===== config.mk =====
export PLATFORM = ihp-sg13g2
export DESIGN_NAME = neopixel_strip_ctrl
export DESIGN_NICKNAME = d
export VERILOG_FILES = /design/src/rtl/neopixel_pkg.sv /design/src/rtl/neopixel_bit_gen.sv /design/src/rtl/neopixel_strip_ctrl.sv
export SDC_FILE = /design/constraint.sdc
export NUM_CORES = 1
export LEC_CHECK = 0
export BUFFER_PORTS_ARGS = -buffer_cell sg13g2_buf_2
export CAP_MARGIN = 20
export CELL_PAD_IN_SITES_DETAIL_PLACEMENT = 1
export CELL_PAD_IN_SITES_GLOBAL_PLACEMENT = 1
export CORE_ASPECT_RATIO = 0.6
export CORE_UTILIZATION = 55
export CTS_BUF_LIST = sg13g2_buf_16
export CTS_CLUSTER_SIZE = 5
export DETAILED_ROUTE_END_ITERATION = 8
export PLACE_DENSITY_LB_ADDON = 0.1
export SETUP_SLACK_MARGIN = 0.05
export SYNTH_ARGS = -nofsm -noshare
export SYNTH_HDL_FRONTEND = slang
export SYNTH_SLANG_ARGS = --single-unit

===== constraint.sdc =====
create_clock -name i_clk -period 2.1 [get_ports i_clk]
set_input_delay 0.42 -clock i_clk [delete_from_list [all_inputs] [get_ports i_clk]]
set_output_delay 0.42 -clock i_clk [all_outputs]
set_load 0.01 [all_outputs]

===== src/rtl/neopixel_pkg.sv =====
// Shared state encoding, pixel geometry and GRB field offsets for the
// WS2812-style strip controller.
package neopixel_pkg;

  localparam int PIXEL_W   = 24;
  localparam int G_LSB     = 16;
  localparam int R_LSB     = 8;
  localparam int B_LSB     = 0;
  localparam int BIT_CNT_W = $clog2(PIXEL_W);

  typedef enum logic [2:0] {
    ST_IDLE  = 3'd0,
    ST_LOAD  = 3'd1,
    ST_HIGH  = 3'd2,
    ST_LOW   = 3'd3,
    ST_LATCH = 3'd4
  } state_t;

  function automatic logic [PIXEL_W-1:0] pack_grb(input logic [7:0] g,
                                                   input logic [7:0] r,
                                                   input logic [7:0] b);
    logic [PIXEL_W-1:0] p;
    p = '0;
    p[G_LSB +: 8] = g;
    p[R_LSB +: 8] = r;
    p[B_LSB +: 8] = b;
    return p;
  endfunction

endpackage


===== src/rtl/neopixel_bit_gen.sv =====
// Per-bit waveform timer: one start strobe launches a T_BIT-cycle bit whose
// high phase lasts T0H or T1H cycles depending on bit_val.
module neopixel_bit_gen #(
  parameter int T0H   = 10,
  parameter int T1H   = 19,
  parameter int T_BIT = 34
) (
  input  logic clk,
  input  logic rst_n,
  input  logic start,
  input  logic bit_val,
  output logic line,
  output logic high_end,
  output logic bit_done
);

  localparam int CNT_W = $clog2(T_BIT);

  logic [CNT_W-1:0] cnt_reg;
  logic             running_reg;
  logic [CNT_W-1:0] high_len;
  logic [CNT_W-1:0] high_last;

  // bit_val must stay stable for the whole bit; the caller holds it in a shift register
  assign high_len  = bit_val ? CNT_W'(T1H)     : CNT_W'(T0H);
  assign high_last = bit_val ? CNT_W'(T1H - 1) : CNT_W'(T0H - 1);

  assign line     = running_reg && (cnt_reg < high_len);
  assign high_end = running_reg && (cnt_reg == high_last);
  assign bit_done = running_reg && (cnt_reg == CNT_W'(T_BIT - 1));

  always_ff @(posedge clk or negedge rst_n) begin
    if (!rst_n) begin
      cnt_reg     <= '0;
      running_reg <= 1'b0;
    end else if (start) begin
      cnt_reg     <= '0;
      running_reg <= 1'b1;
    end else if (bit_done) begin
      cnt_reg     <= '0;
      running_reg <= 1'b0;
    end else if (running_reg) begin
      cnt_reg <= cnt_reg + CNT_W'(1);
    end
  end

endmodule


===== src/rtl/neopixel_strip_ctrl.sv =====
// WS2812 strip controller: frame buffer of GRB pixels, serialised MSB-first
// with a latch gap after each frame; single frames or continuous refresh.
module neopixel_strip_ctrl
  import neopixel_pkg::*;
#(
  parameter int NUM_LEDS   = 8,
  parameter int ADDR_W     = 8,
  parameter int T0H        = 10,
  parameter int T1H        = 19,
  parameter int T_BIT      = 34,
  parameter int T_RESET    = 1400,
  parameter bit INVERT_OUT = 1'b1
) (
  input  logic                i_clk,
  input  logic                i_reset,
  input  logic [ADDR_W-1:0]   i_wr_addr,
  input  logic                i_wr_en,
  input  logic [PIXEL_W-1:0]  i_wr_data,
  input  logic                i_start,
  input  logic                i_auto,
  output logic                o_busy,
  output logic                o_done,
  output logic                o_led_out
);

  localparam int IDX_W   = (NUM_LEDS > 1) ? $clog2(NUM_LEDS) : 1;
  localparam int LATCH_W = $clog2(T_RESET);

  logic [PIXEL_W-1:0] pix_arr [NUM_LEDS];

  // Out-of-range addresses match no pixel, so those writes simply vanish
  generate
    for (genvar gi = 0; gi < NUM_LEDS; gi++) begin : g_pix
      logic [PIXEL_W-1:0] pix_reg;

      always_ff @(posedge i_clk or negedge i_reset) begin
        if (!i_reset) begin
          pix_reg <= '0;
        end else if (i_wr_en && (i_wr_addr == ADDR_W'(gi))) begin
          pix_reg <= i_wr_data;
        end
      end

      assign pix_arr[gi] = pix_reg;
    end
  endgenerate

  state_t               state_reg;
  logic [IDX_W-1:0]     idx_reg;
  logic [BIT_CNT_W-1:0] bit_cnt_reg;
  logic [PIXEL_W-1:0]   shift_reg;
  logic [LATCH_W-1:0]   latch_cnt_reg;
  logic                 busy_reg;
  logic                 done_reg;
  logic                 led_reg;

  logic gen_start;
  logic gen_line;
  logic gen_high_end;
  logic gen_bit_done;
  logic more_bits;

  assign more_bits = (bit_cnt_reg != '0);
  assign gen_start = (state_reg == ST_LOAD) ||
                     ((state_reg == ST_LOW) && gen_bit_done && more_bits);

  neopixel_bit_gen #(
    .T0H   (T0H),
    .T1H   (T1H),
    .T_BIT (T_BIT)
  ) u_bit_gen (
    .clk      (i_clk),
    .rst_n    (i_reset),
    .start    (gen_start),
    .bit_val  (shift_reg[PIXEL_W-1]),
    .line     (gen_line),
    .high_end (gen_high_end),
    .bit_done (gen_bit_done)
  );

  always_ff @(posedge i_clk or negedge i_reset) begin
    if (!i_reset) begin
      state_reg     <= ST_IDLE;
      idx_reg       <= '0;
      bit_cnt_reg   <= '0;
      shift_reg     <= '0;
      latch_cnt_reg <= '0;
      busy_reg      <= 1'b0;
      done_reg      <= 1'b0;
      led_reg       <= INVERT_OUT;
    end else begin
      done_reg <= 1'b0;
      // Line is registered one cycle behind the state so the pin never glitches
      led_reg  <= gen_line ^ INVERT_OUT;
      case (state_reg)
        ST_IDLE: begin
          if (i_start || i_auto) begin
            state_reg <= ST_LOAD;
            idx_reg   <= '0;
            busy_reg  <= 1'b1;
          end
        end
        ST_LOAD: begin
          shift_reg   <= pix_arr[idx_reg];
          bit_cnt_reg <= BIT_CNT_W'(PIXEL_W - 1);
          state_reg   <= ST_HIGH;
        end
        ST_HIGH: begin
          if (gen_high_end) begin
            state_reg <= ST_LOW;
          end
        end
        ST_LOW: begin
          if (gen_bit_done) begin
            if (more_bits) begin
              shift_reg   <= {shift_reg[PIXEL_W-2:0], 1'b0};
              bit_cnt_reg <= bit_cnt_reg - BIT_CNT_W'(1);
              state_reg   <= ST_HIGH;
            end else if (idx_reg < IDX_W'(NUM_LEDS - 1)) begin
              idx_reg   <= idx_reg + IDX_W'(1);
              state_reg <= ST_LOAD;
            end else begin
              latch_cnt_reg <= '0;
              state_reg     <= ST_LATCH;
            end
          end
        end
        ST_LATCH: begin
          if (latch_cnt_reg == LATCH_W'(T_RESET - 1)) begin
            latch_cnt_reg <= '0;
            state_reg     <= ST_IDLE;
            busy_reg      <= 1'b0;
            done_reg      <= 1'b1;
          end else begin
            latch_cnt_reg <= latch_cnt_reg + LATCH_W'(1);
          end
        end
        default: begin
          state_reg <= ST_IDLE;
          busy_reg  <= 1'b0;
        end
      endcase
    end
  end

  assign o_busy    = busy_reg;
  assign o_done    = done_reg;
  assign o_led_out = led_reg;

endmodule


===== ihp-sg13g2_excerpts/config.mk =====
# Excerpt of ihp-sg13g2/config.mk
# The design's config.mk overrides what is set with ?=.
export DONT_USE_CELLS += \
sg13g2_lgcp_1 \
sg13g2_sighold \
sg13g2_slgcp_1 \
sg13g2_dfrbp_2
export IO_PLACER_V ?= Metal2
export IO_PLACER_H ?= Metal3
export MIN_ROUTING_LAYER    ?= Metal2
export MAX_ROUTING_LAYER    ?= Metal5

===== ihp-sg13g2_excerpts/tech.lef =====
# Excerpt of ihp-sg13g2/lef/sg13g2_tech.lef
LAYER Metal1
  TYPE ROUTING ;
  DIRECTION HORIZONTAL ;
  PITCH 0.42 ;
  WIDTH 0.16 ;
END Metal1
LAYER Metal2
  TYPE ROUTING ;
  DIRECTION VERTICAL ;
  PITCH 0.48 ;
  WIDTH 0.20 ;
END Metal2
LAYER Metal3
  TYPE ROUTING ;
  DIRECTION HORIZONTAL ;
  PITCH 0.42 ;
  WIDTH 0.20 ;
END Metal3
LAYER Metal4
  TYPE ROUTING ;
  DIRECTION VERTICAL ;
  PITCH 0.48 ;
  WIDTH 0.20 ;
END Metal4
LAYER Metal5
  TYPE ROUTING ;
  DIRECTION HORIZONTAL ;
  PITCH 0.42 ;
  WIDTH 0.20 ;
END Metal5
# Excerpt of ihp-sg13g2/lef/sg13g2_stdcell.lef
SITE CoreSite
  CLASS CORE ;
  SIZE 0.48 BY 3.78 ;
END CoreSite

===== ihp-sg13g2_excerpts/setRC.tcl =====
# Excerpt of ihp-sg13g2/setRC.tcl
# Resistance in kohm and capacitance in pF, per um of wire. Final timing uses extracted values instead.
set_layer_rc -layer Metal2 -resistance 2.53519E-03 -capacitance 1.69121E-04
set_layer_rc -layer Metal3 -resistance 1.54329E-03 -capacitance 1.82832E-04
set_layer_rc -layer Metal4 -resistance 6.31424E-04 -capacitance 1.66454E-04
set_layer_rc -layer Metal5 -resistance 6.84051E-04 -capacitance 8.57431E-05
set_wire_rc -signal -resistance 2.07259E-03 -capacitance 1.73072E-04
set_wire_rc -clock -resistance 2.48603E-03 -capacitance 1.44812E-04

===== ihp-sg13g2_excerpts/cells.lib =====
/* Parts of the Liberty data used for synthesis and timing (excerpt, values as in the source).
   Cells: for some kinds of gate, the type with the most instances after synthesis. It also covers
   part of the worst setup path after synthesis. Some of that path's arcs have their delay table,
   with only the index points near the path's slews and loads. Where several tables fit an arc's
   edges, the slowest sets its delay; tables that set no delay on this path are left out. The other
   tables are samples, cut to their first index points. Everything else is left out. */
/* ihp-sg13g2/lib/sg13g2_stdcell_typ_1p20V_25C.lib */
library (sg13g2_stdcell_typ_1p20V_25C) {
  delay_model : table_lookup;
  capacitive_load_unit (1,pf);
  leakage_power_unit : "1pW";
  time_unit : "1ns";
  voltage_unit : "1V";
  nom_temperature : 25;
  nom_voltage : 1.2;
  operating_conditions (sg13g2_stdcell_typ_1p20V_25C) {
    process : 1;
    temperature : 25;
    voltage : 1.2;
  }
  lu_table_template (TIMING_DELAY_7x7ds1) {
    variable_1 : input_net_transition;
    variable_2 : total_output_net_capacitance;
  }
  power_lut_template (passive_POWER_7x1ds1) {
    variable_1 : input_transition_time;
  }
  cell (sg13g2_and2_1) {
    area : 9.072;
    pin (X) {
      direction : "output";
      function : "(A*B)";
      max_capacitance : 0.3;
      timing () {
        related_pin : "B";
        timing_sense : positive_unate;
        timing_type : combinational;
        cell_rise (TIMING_DELAY_7x7ds1) {
          index_1 ("0.0966, 0.174");
          index_2 ("0.001, 0.0234");
          values ( \
            "0.101782, 0.171414", \
            "0.12286, 0.19369" \
          );
        }
      }
    }
    pin (A) {
      direction : "input";
      capacitance : 0.00254256;
    }
    pin (B) {
      direction : "input";
      capacitance : 0.00253612;
    }
  }
  cell (sg13g2_buf_1) {
    area : 7.2576;
    cell_leakage_power : 110.317;
    pin (X) {
      direction : "output";
      function : "A";
      max_capacitance : 0.3;
    }
    pin (A) {
      direction : "input";
      capacitance : 0.00226339;
    }
  }
  cell (sg13g2_buf_2) {
    area : 9.072;
    pin (X) {
      direction : "output";
      function : "A";
      max_capacitance : 0.6;
      timing () {
        related_pin : "A";
        timing_sense : positive_unate;
        timing_type : combinational;
        cell_rise (TIMING_DELAY_7x7ds1) {
          index_1 ("0.0186, 0.0966");
          index_2 ("0.001, 0.0468, 0.078");
          values ( \
            "0.0560683, 0.126202, 0.169967", \
            "0.0935084, 0.164723, 0.20844" \
          );
        }
      }
    }
    pin (A) {
      direction : "input";
      capacitance : 0.00261926;
    }
  }
  cell (sg13g2_dfrbpq_1) {
    area : 48.9888;
    cell_leakage_power : 510.516;
    pin (Q) {
      direction : "output";
      function : "IQ";
      max_capacitance : 0.3;
    }
    pin (CLK) {
      direction : "input";
      capacitance : 0.00276968;
      internal_power () {
        rise_power (passive_POWER_7x1ds1) {
          index_1 ("0.0186, 0.0966");
          values ( \
            "0.0110468, 0.0106605" \
          );
        }
      }
    }
    pin (D) {
      direction : "input";
      capacitance : 0.00141962;
    }
    pin (RESET_B) {
      direction : "input";
      capacitance : 0.00508666;
    }
    ff (IQ,IQN) {
      clear : "RESET_B'";
      clocked_on : "CLK";
      next_state : "D";
    }
  }
  cell (sg13g2_mux2_1) {
    area : 18.144;
    cell_leakage_power : 246.339;
    pin (X) {
      direction : "output";
      function : "(!S*A0)+(S*A1)";
      max_capacitance : 0.3;
      timing () {
        related_pin : "S";
        timing_sense : negative_unate;
        timing_type : combinational;
        when : "(A0 * !A1)";
        cell_fall (TIMING_DELAY_7x7ds1) {
          index_1 ("0.0966, 0.174");
          index_2 ("0.001, 0.0234");
          values ( \
            "0.171992, 0.237997", \
            "0.193266, 0.259153" \
          );
        }
      }
    }
    pin (A0) {
      direction : "input";
      capacitance : 0.00278055;
    }
    pin (A1) {
      direction : "input";
      capacitance : 0.00288461;
    }
    pin (S) {
      direction : "input";
      capacitance : 0.00505031;
    }
  }
  cell (sg13g2_nand2b_1) {
    area : 9.072;
    pin (Y) {
      direction : "output";
      function : "!(!A_N*B)";
      max_capacitance : 0.3;
      timing () {
        related_pin : "B";
        timing_sense : negative_unate;
        timing_type : combinational;
        cell_fall (TIMING_DELAY_7x7ds1) {
          index_1 ("0.0186, 0.0966, 0.174");
          index_2 ("0.001, 0.0234");
          values ( \
            "0.0378554, 0.132506", \
            "0.0611691, 0.167966", \
            "0.0754259, 0.198831" \
          );
        }
      }
    }
    pin (A_N) {
      direction : "input";
      capacitance : 0.00224218;
    }
    pin (B) {
      direction : "input";
      capacitance : 0.00302537;
    }
  }
  cell (sg13g2_nor4_1) {
    area : 10.8864;
    pin (Y) {
      direction : "output";
      function : "!(A+B+C+D)";
      max_capacitance : 0.3;
      timing () {
        related_pin : "A";
        timing_sense : negative_unate;
        timing_type : combinational;
        cell_rise (TIMING_DELAY_7x7ds1) {
          index_1 ("0.0186, 0.0966, 0.174");
          index_2 ("0.001, 0.0234, 0.039");
          values ( \
            "0.11587, 0.382602, 0.56597", \
            "0.141161, 0.408673, 0.592505", \
            "0.158012, 0.427982, 0.612178" \
          );
        }
      }
    }
    pin (A) {
      direction : "input";
      capacitance : 0.00298675;
    }
    pin (B) {
      direction : "input";
      capacitance : 0.003003;
    }
    pin (C) {
      direction : "input";
      capacitance : 0.00297233;
    }
    pin (D) {
      direction : "input";
      capacitance : 0.00283259;
    }
  }
}

Cells and area after synthesis, for the excerpt's cell types.
Instances and area: dfrbpq_1 (count 248, area 12149.2 um^2); mux2_1 (count 213, area 3864.7 um^2); buf_1 (count 63, area 457.2 um^2); nand2b_1 (count 36, area 326.6 um^2); buf_2 (count 26, area 235.9 um^2); and2_1 (count 10, area 90.7 um^2); nor4_1 (count 5, area 54.4 um^2); other types (26) (count 284, area 4178.4 um^2); total (count 885, area 21357.2 um^2).

Worst setup path after synthesis, arc by arc. No wires, ideal clock.

Kind: input-to-reg. Arrival at the input port: 0.4200 ns.

Arc by arc: nor4_1 (timing arc A to Y, transitions fall to rise, input transition 0.0000 ns, load 0.0026 pF, cell delay 0.1288 ns); and2_1 (timing arc B to X, transitions rise to rise, input transition 0.1063 ns, load 0.0027 pF, cell delay 0.1096 ns); buf_2 (timing arc A to X, transitions rise to rise, input transition 0.0272 ns, load 0.0156 pF, cell delay 0.0826 ns); nand2b_1 (timing arc B to Y, transitions rise to fall, input transition 0.0437 ns, load 0.0113 pF, cell delay 0.0906 ns); nor3_1 (timing arc C to Y, transitions fall to rise, input transition 0.0797 ns, load 0.0027 pF, cell delay 0.0897 ns); buf_2 (timing arc A to X, transitions rise to rise, input transition 0.0825 ns, load 0.0257 pF, cell delay 0.1251 ns); buf_2 (timing arc A to X, transitions rise to rise, input transition 0.0646 ns, load 0.0510 pF, cell delay 0.1548 ns); mux2_1 (timing arc S to X, transitions rise to fall, input transition 0.1127 ns, load 0.0014 pF, cell delay 0.1777 ns).

Arrival time: 1.3788 ns. Required time: 1.9779 ns. Slack: 0.5991 ns.

==> flow_metrics.py <==
metrics = {
    "outcome": {
        "status": "finished, final reports clean",
    },
    "yosys": {
        "syn_nets": 922,
        "synth_seq_cells": 248,
        "synth_comb_area_leader": "multiplexers",
        "synth_simple_gate_area_share_pct": 6.64,
        "ys.warnings.count": 1,
        "synth-compound-area-share_pct": 4.27,
        "synth.most_common_cell": "dfrbpq_1",
        "synthMuxAreaShare_pct": 27.0,
        "syn_inst": 885,
        "synth_xor_area_share_pct": 0.476,
        "yosysSeqAreaShare_pct": 56.9,
        "synth_cell_types": 33,
        "synth_top_area_share_pct": 56.9,
        "syn_avg_cell_area_um2": 24.1,
        "synth_area_leaders": "dfrbpq_1, mux2_1, mux4_1",
        "yosys.area.top_type": "dfrbpq_1",
        "ys.flop_type": "dfrbpq_1",
        "ys_top_cells_by_count": "dfrbpq_1, mux2_1, buf_1",
        "synthesis.area_um2": 21400,
    },
    "global_routing": {
        "grt_usage_pct": 9.66,
        "grt_max_degree": 9,
        "grt_overflow": 0,
        "grt_pass1_vias": 8445,
        "antenna_found_initial": 0,
        "grt_first_pass_wirelength_mm": 62.3,
    },
    "routing": {
        "wl_mm": 39.9,
        "wl_per_cell_um": 39.0,
        "antenna_left": 0,
        "vias": 7333,
        "dr.pass1.iters": 4,
        "drc": 0,
        "routed_via_density": 7.18,
        "drt-initial-drc-count": 348,
    },
    "place": {
        "pre_cts_slack_ns": 0.279,
        "dp_hpwl_mm": 28.4,
        "io_buffer_count": 39,
        "place.gp.congestion": 0.495,
    },
    "clocking": {
        "postCtsSetupRepairBufs": 0,
        "post_cts_resized": 0,
        "cts_buffers": 59,
        "cts.path.max_buffers": 3,
        "hold_buffers": 0,
        "clockRootBuffer": "buf_16",
        "path_clk_slew_ns": 0.02,
        "cts_tree": "built",
        "clock_latency_ns": 0.27,
        "clock_sinks": 248,
        "htreeDepth": 3,
    },
    "setup_path": {
        "end_kind": "flip-flop",
        "ff2ff_path_depth": 6,
        "r2r_end": "shift_reg[14]$_DFFE_PN0P_",
        "critPathBufInv": 1,
        "worstPathCellList": "nor4_1 > and2_1 > nand3b_1 > nand2_2 > buf_1 > mux2_1",
        "startpoint_type": "flip-flop",
        "crit_slowest_cell": "buf_1",
        "r2r_slack_ns": 0.49,
        "worstSetupPathType": "flip-flop to flip-flop",
        "critical_path.top_delay_family": "simple AND/OR/NAND/NOR gates",
        "crit_path_max_fanout": 8,
        "cpPeakStageDelay_ns": 0.25,
        "cp.required_ns": 2.25,
        "reg2reg_from": "bit_cnt_reg[0]$_DFFE_PN0P_",
        "arrival_ns": 1.76,
    },
    "job": {
        "cap_violations": 0,
    },
    "sta": {
        "fin_setup_tns_ns": 0,
        "fin_crit_ns": 1.61,
        "slew_headroom_pct": 86.4,
        "maxSlewViolCount": 0,
        "finalWorstSetupSlack_ns": 0.494,
        "fmax_mhz": 623,
        "rsz0062_at_grt": "no",
        "tightest_slew_ns": 0.340,
        "hold_viol_final": 0,
        "finalSetupViolCount": 0,
        "final.period_utilization_pct": 76.5,
        "drv_fanout": 0,
        "clock_skew_ns": 0.00355,
    },
    "die": {
        "io_pins": 40,
        "start_util_pct": 55.6,
        "nWellTaps": 0,
        "die_h_um": 188,
        "die_area_um2": 54300,
        "core_area_um2": 38400,
        "core.rowCount": 40,
        "die_w_um": 289,
    },
    "finish": {
        "fin_nets": 1053,
        "largest_reg_flops": 192,
        "drive_above_1_share_pct": 13.9,
        "syn_to_final_growth_pct": 16.0,
        "antenna_cells": 0,
    },
    "worst_hold_path": {
        "holdPathEnd": "shift_reg[0]$_DFFE_PN0P_",
        "hold_start": "shift_reg[0]$_DFFE_PN0P_",
        "min_path_type": "flip-flop to flip-flop",
        "whs_path_depth": 2,
    },
    "pwr": {
        "cellLeakagePower_uw": 0.972,
        "vdd_drop_max_uv": 8880,
        "power.density_nw_per_um2": 585,
    },
}
-- cell families (layout without fill, tap and decap cells) --
group | Yosys count | in the layout
mux | 265 | 265
flops | 248 | 248
simple gates | 158 | 158
buf+inv | 112 | 248
compound gates | 95 | 95
xor+xnor | 7 | 7
-- worst max-delay path by stage --
stage | startpoint | end | slack (ns) | depth (start not counted)
after floorplan | i_wr_addr[3] | g_pix[0].pix_reg[10]$_DFFE_PN0P_ | 0.60 | 8
after global placement | i_wr_addr[3] | g_pix[1].pix_reg[17]$_DFFE_PN0P_ | 0.29 | 8
after detailed placement | i_wr_addr[3] | g_pix[0].pix_reg[17]$_DFFE_PN0P_ | 0.28 | 8
after CTS | bit_cnt_reg[0]$_DFFE_PN0P_ | shift_reg[9]$_DFFE_PN0P_ | 0.47 | 6
after global routing | bit_cnt_reg[0]$_DFFE_PN0P_ | shift_reg[9]$_DFFE_PN0P_ | 0.33 | 6
final | bit_cnt_reg[0]$_DFFE_PN0P_ | shift_reg[14]$_DFFE_PN0P_ | 0.49 | 6
-- power breakdown --
part | switching [µW] | total, µW | internal (µW)
Combinational | 789 | 1420 | 627
Clock | 1750 | 6230 | 4480
Sequential | 136 | 6860 | 6720
Total | 2670 | 14500 | 11800
-- worst register-to-register path, stage delays in order, from the launching register on --
cell      delay, ns
dfrbpq_1       0.21
nor4_1         0.24
and2_1         0.23
nand3b_1       0.16
nand2_2        0.21
buf_1          0.25
mux2_1         0.18
-- stage by stage --
stage	hold WS (ns)	util [%]	instance area (µm²)	power, µW	cells
after detailed placement	0.299	56.8	21800	8290	955
after global placement	0.289	56.8	21800	8230	955
after CTS	0.305	64.5	24800	14500	1021
after global routing	0.320	64.5	24800	14900	1021
final	0.301	64.5	24800	14500	1021
after floorplan	0.277	-	21400	7850	885
-- cell type report --
class                      count  area [µm²]
fill                        1962       13600
sequential                   248       12100
multi-input combinational    525        8210
clock buffer                  65        2950
timing repair buffer         167        1390
inverter                      15        81.6
clock inverter                 1        7.26
-- layout by cell type, fill, tap and decap left out, types with 3 or more instances in the layout --
master	netlist	routed
mux4_1	48	48
nor2b_1	7	7
nand3_1	11	11
a21oi_1	36	36
or2_1	6	6
dfrbpq_1	248	248
mux2_1	213	213
nor4_1	5	5
buf_1	63	98
nor2_1	41	41
buf_16	3	65
a221oi_1	3	3
inv_1	15	15
and4_1	3	3
mux2_2	4	4
nand4_1	9	9
o21ai_1	45	45
a22oi_1	3	3
nand3b_1	5	5
buf_4	3	4
and2_1	10	10
buf_2	26	63
xor2_1	6	6
nand2_1	13	13
a21o_1	8	8
nand2b_1	36	36
nor3_1	7	7
-- layer usage --
layer,track usage [%],wire length [µm]
Metal2,22.2,20300
Metal3,16.9,19300
Metal4,0.0159,275
Metal5,0,0
Power figures use the tool's default switching activity.
